--- config.mk ---
export PLATFORM = asap7
export DESIGN_NAME = pwm_timer_mc
export DESIGN_NICKNAME = d
export VERILOG_FILES = /design/src/rtl/pwm_timer_mc.sv
export SDC_FILE = /design/constraint.sdc
export NUM_CORES = 1
export LEC_CHECK = 0
export ABC_AREA = 1
export BUFFER_PORTS_ARGS = -buffer_cell BUFx2_ASAP7_75t_R
export CORE_ASPECT_RATIO = 1.25
export CORE_MARGIN = 0.75
export CORE_UTILIZATION = 40
export CORNER = TC
export CTS_CLUSTER_SIZE = 28
export DETAILED_ROUTE_END_ITERATION = 10
export GPL_ROUTABILITY_DRIVEN = 0
export HOLD_SLACK_MARGIN = 15.0
export PLACE_DENSITY = 0.57
export SLEW_MARGIN = 20
export SYNTH_ARGS = -nofsm -noshare
export SYNTH_HDL_FRONTEND = slang
export SYNTH_SLANG_ARGS = --single-unit
export TNS_END_PERCENT = 5
--- constraint.sdc ---
# times in ps, capacitances in fF
create_clock -name clk -period 2090 [get_ports clk]
set_input_delay 418 -clock clk [delete_from_list [all_inputs] [get_ports clk]]
set_output_delay 418 -clock clk [all_outputs]
set_load 1 [all_outputs]
--- src/rtl/pwm_timer_mc.sv ---
// Multi-channel PWM timer with a prescaler, edge/center-aligned counting and
// shadow registers that take effect only at a period boundary (or right away while stopped).
module pwm_timer_mc #(
  parameter int CHANNELS = 4,
  parameter int CNT_W    = 16,
  parameter int PRE_W    = 8
) (
  input  logic                      clk,
  input  logic                      rst,
  input  logic                      go,
  input  logic                      relatch,
  input  logic                      mode,
  input  logic [PRE_W-1:0]          prescaler_cnt,
  input  logic [CNT_W-1:0]          top_cnt,
  input  logic [CHANNELS*CNT_W-1:0] cmp_cnt,
  output logic [CNT_W-1:0]          counter,
  output logic                      top_match,
  output logic [CHANNELS-1:0]       cmp_match,
  output logic [CHANNELS-1:0]       pwm,
  output logic                      latched
);

  logic [PRE_W-1:0]          r_pre, r_p_a;
  logic [CNT_W-1:0]          r_cnt, r_t_a;
  logic [CHANNELS*CNT_W-1:0] r_cmp_a;
  logic                      r_mode_a, r_dir_down, r_pending, r_latched;
  logic [CHANNELS-1:0]       r_pwm;

  logic                      w_tick, w_at_top, w_boundary, w_req, w_apply;
  logic [PRE_W-1:0]          w_pre_nxt;
  logic [CNT_W-1:0]          w_cnt_nxt;
  logic                      w_dir_nxt;
  logic [CHANNELS*CNT_W-1:0] w_cmp_nxt;
  logic [CHANNELS-1:0]       w_pwm_nxt;
  logic [CHANNELS-1:0]       w_cmp_hit;

  assign w_tick   = go & ~rst & (r_pre == r_p_a);
  assign w_at_top = (r_cnt == r_t_a);
  // Center mode closes its period on the down-count reaching zero; T=0 makes every tick a boundary.
  assign w_boundary = w_tick & (r_mode_a ? ((r_t_a == '0) | ((r_cnt == '0) & r_dir_down))
                                         : w_at_top);
  assign w_req   = r_pending | relatch;
  assign w_apply = w_req & (~go | w_boundary);

  always_comb begin
    w_pre_nxt = r_pre;
    w_cnt_nxt = r_cnt;
    w_dir_nxt = r_dir_down;
    w_cmp_nxt = r_cmp_a;
    if (w_apply) begin
      w_pre_nxt = '0;
      w_cnt_nxt = '0;
      w_dir_nxt = 1'b0;
      w_cmp_nxt = cmp_cnt;
    end else if (go) begin
      w_pre_nxt = w_tick ? '0 : r_pre + PRE_W'(1);
      if (w_tick) begin
        if (!r_mode_a) begin
          w_cnt_nxt = w_at_top ? '0 : r_cnt + CNT_W'(1);
          w_dir_nxt = 1'b0;
        end else if (r_t_a == '0) begin
          w_cnt_nxt = '0;
          w_dir_nxt = 1'b0;
        end else if (!r_dir_down) begin
          w_cnt_nxt = w_at_top ? r_cnt - CNT_W'(1) : r_cnt + CNT_W'(1);
          w_dir_nxt = w_at_top;
        end else begin
          w_cnt_nxt = (r_cnt == '0) ? CNT_W'(1) : r_cnt - CNT_W'(1);
          w_dir_nxt = (r_cnt != '0);
        end
      end else begin
        w_cnt_nxt = r_cnt;
      end
    end else begin
      w_pre_nxt = r_pre;
    end
  end

  // PWM is registered from the next-cycle counter/compare so it always matches the visible counter.
  always_comb begin
    w_pwm_nxt = '0;
    w_cmp_hit = '0;
    for (int i = 0; i < CHANNELS; i++) begin
      w_pwm_nxt[i] = (w_cnt_nxt < w_cmp_nxt[i*CNT_W +: CNT_W]);
      w_cmp_hit[i] = w_tick & (r_cnt == r_cmp_a[i*CNT_W +: CNT_W]);
    end
  end

  always_ff @(posedge clk or posedge rst) begin
    if (rst) begin
      r_pre      <= '0;
      r_p_a      <= '0;
      r_cnt      <= '0;
      r_t_a      <= '0;
      r_cmp_a    <= '0;
      r_mode_a   <= 1'b0;
      r_dir_down <= 1'b0;
      r_pending  <= 1'b0;
      r_latched  <= 1'b0;
      r_pwm      <= '0;
    end else begin
      r_pre      <= w_pre_nxt;
      r_cnt      <= w_cnt_nxt;
      r_dir_down <= w_dir_nxt;
      r_cmp_a    <= w_cmp_nxt;
      r_pwm      <= w_pwm_nxt;
      r_pending  <= w_apply ? 1'b0 : w_req;
      r_latched  <= w_apply;
      if (w_apply) begin
        r_p_a    <= prescaler_cnt;
        r_t_a    <= top_cnt;
        r_mode_a <= mode;
      end
    end
  end

  assign counter   = r_cnt;
  assign pwm       = r_pwm;
  assign latched   = r_latched;
  assign top_match = w_tick & w_at_top;
  assign cmp_match = w_cmp_hit;

endmodule

After elaboration in Yosys (flattened, before gate mapping)
Index checks and enable logic that the tools add are counted.

Input port bits: 93. Logic and storage cells: 65. Register bits: 120.

Mux-type cells: 21. Bitwise logic cells: 15. Reductions and logical operators: 6. Magnitude comparators: 4. Equality and inequality tests: 6. Add/subtract/negate cells: 3.

Operators with widths (count): 16-bit two-way mux (9); 16-bit equality test (5); 16-bit less-than comparator (4); 64-bit two-way mux (1); 16-bit logical NOT (2); 8-bit two-way mux (3); 16-bit by 1-bit adder with 16-bit output (second input constant) (1); 16-bit nonzero test (1); 16-bit by 1-bit subtractor with 16-bit output (second input constant) (1); 1-bit bitwise AND (10); 8-bit by 1-bit adder with 8-bit output (second input constant) (1); 8-bit equality test (1); 1-bit two-way mux (8); 2-bit nonzero test (2); 1-bit OR (3); 1-bit NOT (2); 2-bit AND reduction (1).

Logic depth before layout (Yosys ltp)
Gate-level depths: netlist (run 1).

Depth after elaboration: 9. Depth in mapped cells: 20.

Least setup slack after synthesis (run 1)
Ideal clock, no wire load.

Kind: input to output. Start: input port rst. End: output port cmp_match[1]. Buffers on the path: 1. Stages: 7. Path slack: 683.5 ps. Required time: 1672.0 ps. Arrival: 988.5 ps. Path through: INVx1 NAND2x1 NOR2x1 NAND3x1 NOR3x1 BUFx2 AND5x1.

Longest elaborated chain between the ends: 4.

Ends and longest elaborated chain: start: declaration (RTL line 9) `input logic rst,`; 1-bit NOT (RTL line 37) `assign w_tick = go & ~rst & (r_pre == r_p_a);`; 1-bit bitwise AND (2 in a row) (RTL line 37); 1-bit bitwise AND (RTL line 85) `w_cmp_hit[i] = w_tick & (r_cnt == r_cmp_a[i*CNT_W +: CNT_W]);`; end: declaration (RTL line 18) `output logic [CHANNELS-1:0] cmp_match,`.

Every way passes these cells.

Final worst setup path (run 1)
Start: input port rst. End: output port cmp_match[3].

The elaborated chain is that of the path after synthesis.

==> summary.txt, run 1 <==
CTS resizes = 0
Mapped Area = 156 µm²
Max VDD drop = 0.667 mV
layer with the highest usage = M2
ANT nets after route = 0
maximum number of pins on one net before global-route repair = 120
post-synth top area share = 0.292
internal reg-to-reg setup slack = 1284 ps
PwrDens = 1450 nW/µm²
first-pass GRT wire length = 5.93 mm
largest stage delay on the critical path = 83 ps
cts hold-fix bufs = 0
Worst Hold End = r_cmp_a[48]
cell taking the most area after synthesis = DFFASRHQNx1
cell with the most instances after synthesis = NAND2x1
Post-CTS Setup Bufs = 0
Top FF cell, synth = DFFASRHQNx1
dpl cell area = 170 µm²
pre-CTS setup slack = 983 ps
reg2reg start = counter[6]
Final Hold Vio Count = 0
most common library cells after synthesis = NAND2x1 (226), INVx1 (171), NOR2x1 (155)
crit-path max FO = 14
diode count = 0
Num CTS Buffers = 17
GRT Total Usage = 0.110
final instance area = 177 µm²
Die X = 19.1 µm
outcome = finished, final reports clean
fin cells = 1,613
DP HPWL = 3.11 mm
WP buf/inv = 3
Worst slew margin = 0.262
simple logic cell fraction of the synthesized area = 0.311
measured slew at the worst slew-check pin = 236 ps
CTS tree = done
post-DR wirelength/cell = 2.50 µm
vias in the first global route = 10,100
Syn Area/Cell = 0.127 µm²
cell with the largest stage delay on the worst path = NOR3x1
clock slew at reported path FFs = 12 ps
Seq/Total Area, Yosys = 0.292
GRT M3 Usage = 0.241
nets = 1,531
P&R area growth vs syn = 14.1%
via count = 10,900
io pins = 119
hold depth = 2
Iteration-0 DRC Markers = 170
Hold Path Class = reg2reg
Async SR Flop Fraction = 1.00
startpoint class of the critical path = input pin
Synth Register Bits = 120
Die ar. = 451 µm²
die height = 23.5 µm
DR vias/cell = 6.73
Leak Pwr = 128 nW
Max clock buf depth = 2
wire length on M2 = 1.58 mm
CP endpoint kind = output port
critical-path cell list = BUFx2, INVx3, NAND2x1, NOR2x1, NAND3x1, NOR3x1, AND5x1, BUFx2
Worst Path Arrival = 664 ps
xor and xnor area share after synthesis = 0.140
CORE AREA = 385 µm²
Setup CP Type = in2out
final core occ = 0.461
Setup TNS = 0 ps
most frequent CP cell = BUFx2
layout cell share with drive strength beyond 1 = 0.250
clock root buffer = BUFx8
Initial Utilization = 0.404
compound-gate portion of the synthesized area = 0.175
final worst setup slack = 1008 ps
WP data required = 1672 ps
Port Buffer Count = 118
Cell variety after synth = 37
Slew Viols, Final = 0
RSZ-0062 raised after global routing = false
Routed WL = 4.04 mm
Worst-Skew Late Latency = 80 ps
worst flop-to-flop path endpoint = pwm[1]
DRT Pass-1 Iters = 4
H-tree depth = 4
FMAX = 924 MHz
largest family of logic cells by synthesized area = simple AND/OR/NAND/NOR gates
Sink Count = 120
wire length on M4 = 242 µm
GR Util M4 = 0.0221
synthesized instance count = 1,228
final worst path period share = 0.518
# DRC = 0
M2 GRT Util = 0.247
Synth area leaders = DFFASRHQNx1 (29%), NAND2x1 (13%), NOR2x1 (8.7%)
adder-cell share of the synthesized area = 0
final setup vio count = 0
Max Cap Violations = 0
crit path time final = 1082 ps
Filler cells = 2,086
total gr overflow = 0
Clock Skews = 6.32 ps
worst hold start = r_cmp_a[48]
M3 WL post-DR = 2.14 mm
delay-heaviest family, CP = simple AND/OR/NAND/NOR gates
synth warn = 1
reg2reg path depth = 16
Inst Count DP = 1,580
FP Rows = 81
-- per-layer routing --
| layer | vias to the layer above | share of wire |
|---|---|---|
| M1 | 4157 | - |
| M2 | 6166 | 0.39 |
| M3 | 468 | 0.53 |
| M4 | 71 | 0.060 |
| M5 | 0 | 0.018 |
| M6 | 0 | 0 |
| M7 | - | 0 |
-- sequential cells by signal, summed over array words and instances (netlist names) --
name / cells
r_dir_down: 1
r_cmp_a: 64
counter: 16
r_pending: 1
r_mode_a: 1
pwm: 4
r_t_a: 16
r_p_a: 8
latched: 1
r_pre: 8
-- where the power goes --
part	switching [W]	leakage, nW	internal, W	total, W
Combinational	0.0000456	97.1	0.0000367	0.0000823
Clock	0.0000353	10.7	0.0000651	0.000100
Sequential	0.0000110	20.6	0.0000635	0.0000745
-- cells by family (layout without fill, tap and decap cells) --
group,after synthesis,count (layout)
and+or+nand+nor,503,503
AOI/OAI and AO/OA,241,241
buffers and inverters,227,331
xor gates and xnor gates,136,136
DFF,120,120
other,1,120
-- area by class of cell --
type	count	area, µm²	area share
multi-input cells	880	97.5	0.550
flip-flops and latches	120	45.5	0.256
repair buffers	126	9.71	0.0547
inverters	173	7.65	0.0432
clock buffers	24	6.34	0.0358
tie cells	120	5.25	0.0296
well taps	162	4.72	0.0266
clock inverters	8	0.714	0.00403
-- per-stage QoR --
step	power, W	hold WS (ps)
after global placement	0.000157	77.1
after CTS	0.000259	77.5
after floorplan	0.000145	71.6
after detailed placement	0.000158	77.5
after global routing	0.000266	79.7
final	0.000257	77.8
-- cell usage in the layout (no fill, tap or decap), types with 7 or more instances in the layout --
master and instances:
NAND2x2 10, NAND2x1 226, NOR2x1 155, AOI21x1 61
NAND3x1 33, AO21x1 48, BUFx2 121, OA21x2 15
DFFASRHQNx1 120, AND2x2 20, AND4x1 10, XOR2x2 78
AO32x1 7, NOR2x2 8, AND3x1 13, TIEHIx1 120
NOR3x1 7, XNOR2x2 58, BUFx16f 16, OAI21x1 87
INVx1 169
-- worst max path at each step --
stage / from / end / cells after the start
2_1_floorplan: rst / cmp_match[1] / 7
3_3_place_gp: go / pwm[0] / 18
3_5_place_dp: go / pwm[0] / 18
4_1_cts: rst / cmp_match[3] / 8
5_1_grt: rst / cmp_match[3] / 8
6_report: rst / cmp_match[3] / 8
-- tightest hold or removal path, cell delays in order (launching register included) --
cell and delay, ps:
DFFASRHQNx1 58, AO21x1 22, NAND2x1 10
No activity file was read; power rests on OpenSTA's default activity.
==> run 2: changes to the inputs <==
==> constraint.sdc (replaced) <==
# times in ps, capacitances in fF
create_clock -name clk -period 1125 [get_ports clk]
set_input_delay 225 -clock clk [delete_from_list [all_inputs] [get_ports clk]]
set_output_delay 225 -clock clk [all_outputs]
set_load 1 [all_outputs]
==> run 2 against run 1 <==
Against the previous run:
- flip-flop and latch count is the same
- sequential share of layout area shrank 0.051 points
- register-to-register slack lost 860 ps
- worst setup slack lost 620 ps
- critical path type is now in2reg
- largest power group unchanged
==> summary.txt, run 2 (synthesis results as in run 1) <==
H-tree depth = 4 (unchanged)
CP endpoint kind = register
diode count = 0 (unchanged)
Worst Hold End = r_cmp_a[48]
FMAX = 1350 MHz
measured slew at the worst slew-check pin = 243 ps (+7.01 ps)
Sink Count = 120 (unchanged)
Max Cap Violations = 0 (unchanged)
CTS tree = done
WP data required = 1178 ps (-494 ps)
crit path time final = 740 ps
Gate power share = 0.321 (about the same)
WP buf/inv = 4 (+1)
max reg flops = 64 (unchanged)
PwrDens = 2680 nW/µm² (+85%)
DR vias/cell = 6.77 (+0.48%)
outcome = finished, final reports clean
Leak Pwr = 129 nW (+0.47%)
crit-path max FO = 29 (+15)
via count = 10,900 (+0.41%)
clock group share of total power = 0.388 (-0.002)
Iteration-0 DRC Markers = 189 (+11%)
RSZ-0062 raised after global routing = false
commonest non-fill, non-tap cell in the layout = NAND2x1
worst hold start = r_cmp_a[48]
critical-path cell list = BUFx2, INVx3, NAND2x1, NOR2x1, NAND3x1, INVx1, NAND2x1, NOR2x1, AOI21x1, BUFx3, NOR2x2, NAND2x1, NAND2x2, XOR2x2, NOR2x1, NAND2x1, NOR2x1, AOI21x1
reg2reg path depth = 15 (-1)
final core occ = 0.462 (+0.000909)
Worst slew margin = 0.240 (-0.0219)
Clock Skews = 6.40 ps (+0.0715 ps)
GRT Total Usage = 0.109 (-0.00113)
worst flop-to-flop path endpoint = pwm[2]
delay-heaviest family, CP = simple AND/OR/NAND/NOR gates
Filler cells = 2,146 (+2.9%)
cell with the largest stage delay on the worst path = NOR2x2
Setup CP Type = in2reg
io pins = 119 (unchanged)
DRT Pass-1 Iters = 6 (+2)
Int Pwr = 0.000309 W (+87%)
Hold Path Class = reg2reg
internal reg-to-reg setup slack = 424 ps (-861 ps)
DP HPWL = 3.05 mm (-2.0%)
Sw Share = 0.351 (-0.00665)
cts hold-fix bufs = 0 (unchanged)
die height = 23.5 µm (unchanged)
layout cell share with drive strength beyond 1 = 0.250 (-0.000517)
Setup TNS = 0 ps (unchanged)
hold depth = 2 (unchanged)
vias in the first global route = 10,100 (+0.14%)
final setup vio count = 0 (unchanged)
Max clock buf depth = 2 (unchanged)
Worst Path Arrival = 792 ps (+128 ps)
CTS resizes = 0 (unchanged)
ANT nets after route = 0 (unchanged)
Die ar. = 451 µm² (unchanged)
clock root buffer = BUFx8
final worst path period share = 0.657
startpoint class of the critical path = input pin
post-DR wirelength/cell = 2.46 µm (-1.7%)
clock slew at reported path FFs = 12 ps (about the same)
most flop-heavy register = r_cmp_a
Slew Viols, Final = 0 (unchanged)
total gr overflow = 0 (unchanged)
Final Hold Vio Count = 0 (unchanged)
M2 GRT Util = 0.248 (+0.000996)
P&R area growth vs syn = 14.3%
Die X = 19.1 µm (unchanged)
first-pass GRT wire length = 5.89 mm (-0.61%)
maximum number of pins on one net before global-route repair = 114 (-5.0%)
Post-CTS Setup Bufs = 0 (unchanged)
GR Util M4 = 0.0216 (-0.000522)
total power = 0.000476 W (+85%)
Routed WL = 3.97 mm (-1.8%)
Num CTS Buffers = 17 (unchanged)
Initial Utilization = 0.404 (unchanged)
CORE AREA = 385 µm² (unchanged)
Port Buffer Count = 118 (unchanged)
Worst-Skew Late Latency = 80 ps (about the same)
largest stage delay on the critical path = 76 ps (-7 ps)
GRT M3 Usage = 0.237 (-0.00411)
nets = 1,531 (unchanged)
reg2reg start = counter[6]
Sequential Power Share = 0.291 (about the same)
most frequent cells in the layout = NAND2x1 (226), INVx1 (169), NOR2x1 (155)
Max VDD drop = 1.36 mV (+100%)
FP Rows = 81 (unchanged)
# DRC = 0 (unchanged)
NetSw = 0.000167 W (+82%)
layer with the highest usage = M2
## run 2: through the flow
step / setup WS [ps] / cell area, µm² / std cells / hold slack (ps)
after CTS: 388 / 177 / 1610 / 77.7
after floorplan: 105 / 161 / 1347 / 71.6
after global placement: 313 / 170 / 1579 / 77.0
final: 385 / 178 / 1612 / 77.8
after detailed placement: 305 / 170 / 1579 / 77.9
after global routing: 358 / 178 / 1612 / 80.6
## run 2: tightest hold or removal path, delay by kind of cell, from the launching register on
| family | cells | cell delay, ps |
|---|---|---|
| AND/OR/NAND/NOR | 1 | 10 |
| flip-flops | 1 | 58 |
| AO/OA/AOI/OAI | 1 | 22 |
## run 2: routing by layer
metal	wire length [µm]	vias to the layer above
M2	1530	6181
M7	0	-
M3	2110	503
M6	0	0
M5	62	0
M1	-	4156
M4	261	67
## run 2: worst max path at each step
stage	start	to	slack, ps	depth (start not counted)
finish	rst	pwm[1]	385	18
global route	rst	pwm[3]	358	18
detailed placement	rst	pwm[3]	305	18
floorplan	rst	cmp_match[1]	105	7
global placement	rst	pwm[0]	313	18
CTS	rst	pwm[3]	388	18
## run 2: area by class of cell
class	count	area, µm²	area share
Clock buffer	25	6.56	0.0369
Clock inverter	6	0.437	0.00246
Inverter	173	7.65	0.0431
Multi-Input combinational cell	880	97.5	0.549
Sequential cell	120	45.5	0.256
Tap cell	162	4.72	0.0266
Tie cell	120	5.25	0.0295
Timing Repair Buffer	126	10.1	0.0569
## run 2: power groups by stage
stage	Combinational [W]	Clock, W	Sequential, W
finish	0.000153	0.000185	0.000139
global route	0.000160	0.000192	0.000140
CTS	0.000152	0.000187	0.000139
detailed placement	0.000152	0	0.000140
global placement	0.000151	0	0.000140
floorplan	0.000135	0	0.000135
==> run 3: changes to the inputs <==
--- a/config.mk
+++ b/config.mk
@@ -15,7 +15,7 @@
 export DETAILED_ROUTE_END_ITERATION = 10
 export GPL_ROUTABILITY_DRIVEN = 0
 export HOLD_SLACK_MARGIN = 15.0
-export PLACE_DENSITY = 0.57
+export PLACE_DENSITY = 0.59
 export SLEW_MARGIN = 20
 export SYNTH_ARGS = -nofsm -noshare
 export SYNTH_HDL_FRONTEND = slang
==> constraint.sdc (replaced) <==
# times in ps, capacitances in fF
create_clock -name clk -period 636 [get_ports clk]
set_input_delay 127.2 -clock clk [delete_from_list [all_inputs] [get_ports clk]]
set_output_delay 127.2 -clock clk [all_outputs]
set_load 1 [all_outputs]
==> run 3 against run 2 <==
Against the previous run:
- sequential share of layout area is 0.22 points lower
- clock power is 83% higher
- critical path depth is 4 lower
==> summary.txt, run 3 (synthesis results as in run 1) <==
Post-CTS Setup Bufs = 0 (unchanged)
outcome = finished, final reports clean
ANT nets after route = 0 (unchanged)
crit path time final = 595 ps
CTS resizes = 0 (unchanged)
PwrDens = 4780 nW/µm² (+78%)
cell with the largest stage delay on the worst path = DFFASRHQNx1
WP buf/inv = 0 (-4)
Setup TNS = 0 ps (unchanged)
first-pass GRT wire length = 5.92 mm (+0.42%)
most frequent cells in the layout = NAND2x1 (226), INVx1 (169), NOR2x1 (155)
Worst Path Arrival = 654 ps (-138 ps)
DR vias/cell = 6.80 (+0.44%)
vias in the first global route = 10,200 (+0.94%)
CORE AREA = 385 µm² (unchanged)
P&R area growth vs syn = 15.3%
Num CTS Buffers = 17 (unchanged)
Clock Skews = 9.19 ps (+2.80 ps)
Leak Pwr = 132 nW (+2.6%)
Slew Viols, Final = 0 (unchanged)
die height = 23.5 µm (unchanged)
CTS tree = done
nets = 1,551 (+1.3%)
measured slew at the worst slew-check pin = 266 ps (+22.4 ps)
critical-path cell list = NAND2x2, NOR2x2, NAND2x2, NOR2x2, NAND2x2, OAI21x1, AOI21x1, NOR2x2, NOR2x1, XOR2x2, NOR2x1, NAND3x1, OAI21x1, AOI21x1
Routed WL = 4.01 mm (+1.1%)
Worst slew margin = 0.170 (-0.0699)
clock root buffer = BUFx8
WP data required = 695 ps (-483 ps)
Worst-Skew Late Latency = 82 ps (+2 ps)
Port Buffer Count = 118 (unchanged)
crit-path max FO = 25 (-14%)
final worst path period share = 0.936
Sink Count = 120 (unchanged)
# DRC = 0 (unchanged)
Iteration-0 DRC Markers = 182 (-3.7%)
diode count = 0 (unchanged)
post-DR wirelength/cell = 2.46 µm (-0.18%)
commonest non-fill, non-tap cell in the layout = NAND2x1
via count = 11,100 (+1.7%)
final setup vio count = 0 (unchanged)
total gr overflow = 0 (unchanged)
Max Cap Violations = 0 (unchanged)
Die X = 19.1 µm (unchanged)
Max clock buf depth = 2 (unchanged)
final instance area = 179 µm² (+0.86%)
layout cell share with drive strength beyond 1 = 0.260 (+0.0102)
largest stage delay on the critical path = 98 ps (+23 ps)
Max VDD drop = 2.63 mV (+94%)
Hold Path Class = in2reg
cts hold-fix bufs = 0 (unchanged)
maximum number of pins on one net before global-route repair = 81 (-29%)
RSZ-0062 raised after global routing = false
clock slew at reported path FFs = 12 ps (about the same)
io pins = 119 (unchanged)
startpoint class of the critical path = register
CP endpoint kind = register
Die ar. = 451 µm² (unchanged)
FMAX = 1680 MHz
DRT Pass-1 Iters = 4 (-2)
WHS = 69.2 ps (-8.52 ps)
Final Hold Vio Count = 0 (unchanged)
Initial Utilization = 0.404 (unchanged)
dpl cell area = 172 µm² (+1.2%)
H-tree depth = 4 (unchanged)
GRT Total Usage = 0.110 (+0.000969)
FP Rows = 81 (unchanged)
most flop-heavy register = r_cmp_a
Filler cells = 2,064 (-3.8%)
delay-heaviest family, CP = simple AND/OR/NAND/NOR gates
max reg flops = 64 (unchanged)
DP HPWL = 3.22 mm (+5.6%)
Setup CP Type = reg2reg
[run 3: through the flow]
stage / power [W] / setup slack, ps / utilization / cells
6_report: 0.000857 / 40.8 / 0.466 / 1632
5_1_grt: 0.000885 / 11.8 / 0.466 / 1632
4_1_cts: 0.000863 / 34.1 / 0.466 / 1632
3_5_place_dp: 0.000521 / 40.3 / 0.447 / 1601
3_3_place_gp: 0.000520 / 51.8 / 0.447 / 1601
2_1_floorplan: 0.000476 / 10.9 / - / 1347
[run 3: worst paths after layout]
path	startpoint	end	slack [ps]	cells past startpoint
setup / recovery	counter[1]	pwm[2]	41	14
hold / removal	top_cnt[0]	r_t_a[0]	69	2
setup reg to reg	counter[1]	pwm[2]	41	14
hold reg to reg	r_pre[7]	r_pre[7]	80	2
max in group asynchronous	rst	r_cmp_a[30]	370	4
min in group asynchronous	rst	r_mode_a	97	3
[run 3: power breakdown]
part | internal [W] | switching, W | leakage, nW
combinational | 0.000121 | 0.000152 | 101
clock | 0.000231 | 0.000109 | 11.1
sequential | 0.000209 | 0.0000354 | 20.6
[run 3: area by class of cell]
cell class,instances,area (µm²),share of cell area
sequential,120,45.5,0.254
inverter,173,7.65,0.0427
tie,120,5.25,0.0293
multi-input combinational,880,97.5,0.544
clock buffer,27,7.00,0.0390
timing repair buffer,146,11.3,0.0633
tap,162,4.72,0.0264
clock inverter,4,0.306,0.00171
[run 3: layer usage]
layer / wire [µm] / global-route usage
M5: 98 / 0.0266
M7: 0 / 0
M6: 0 / 0
M3: 2170 / 0.246
M2: 1470 / 0.236
M4: 269 / 0.0236
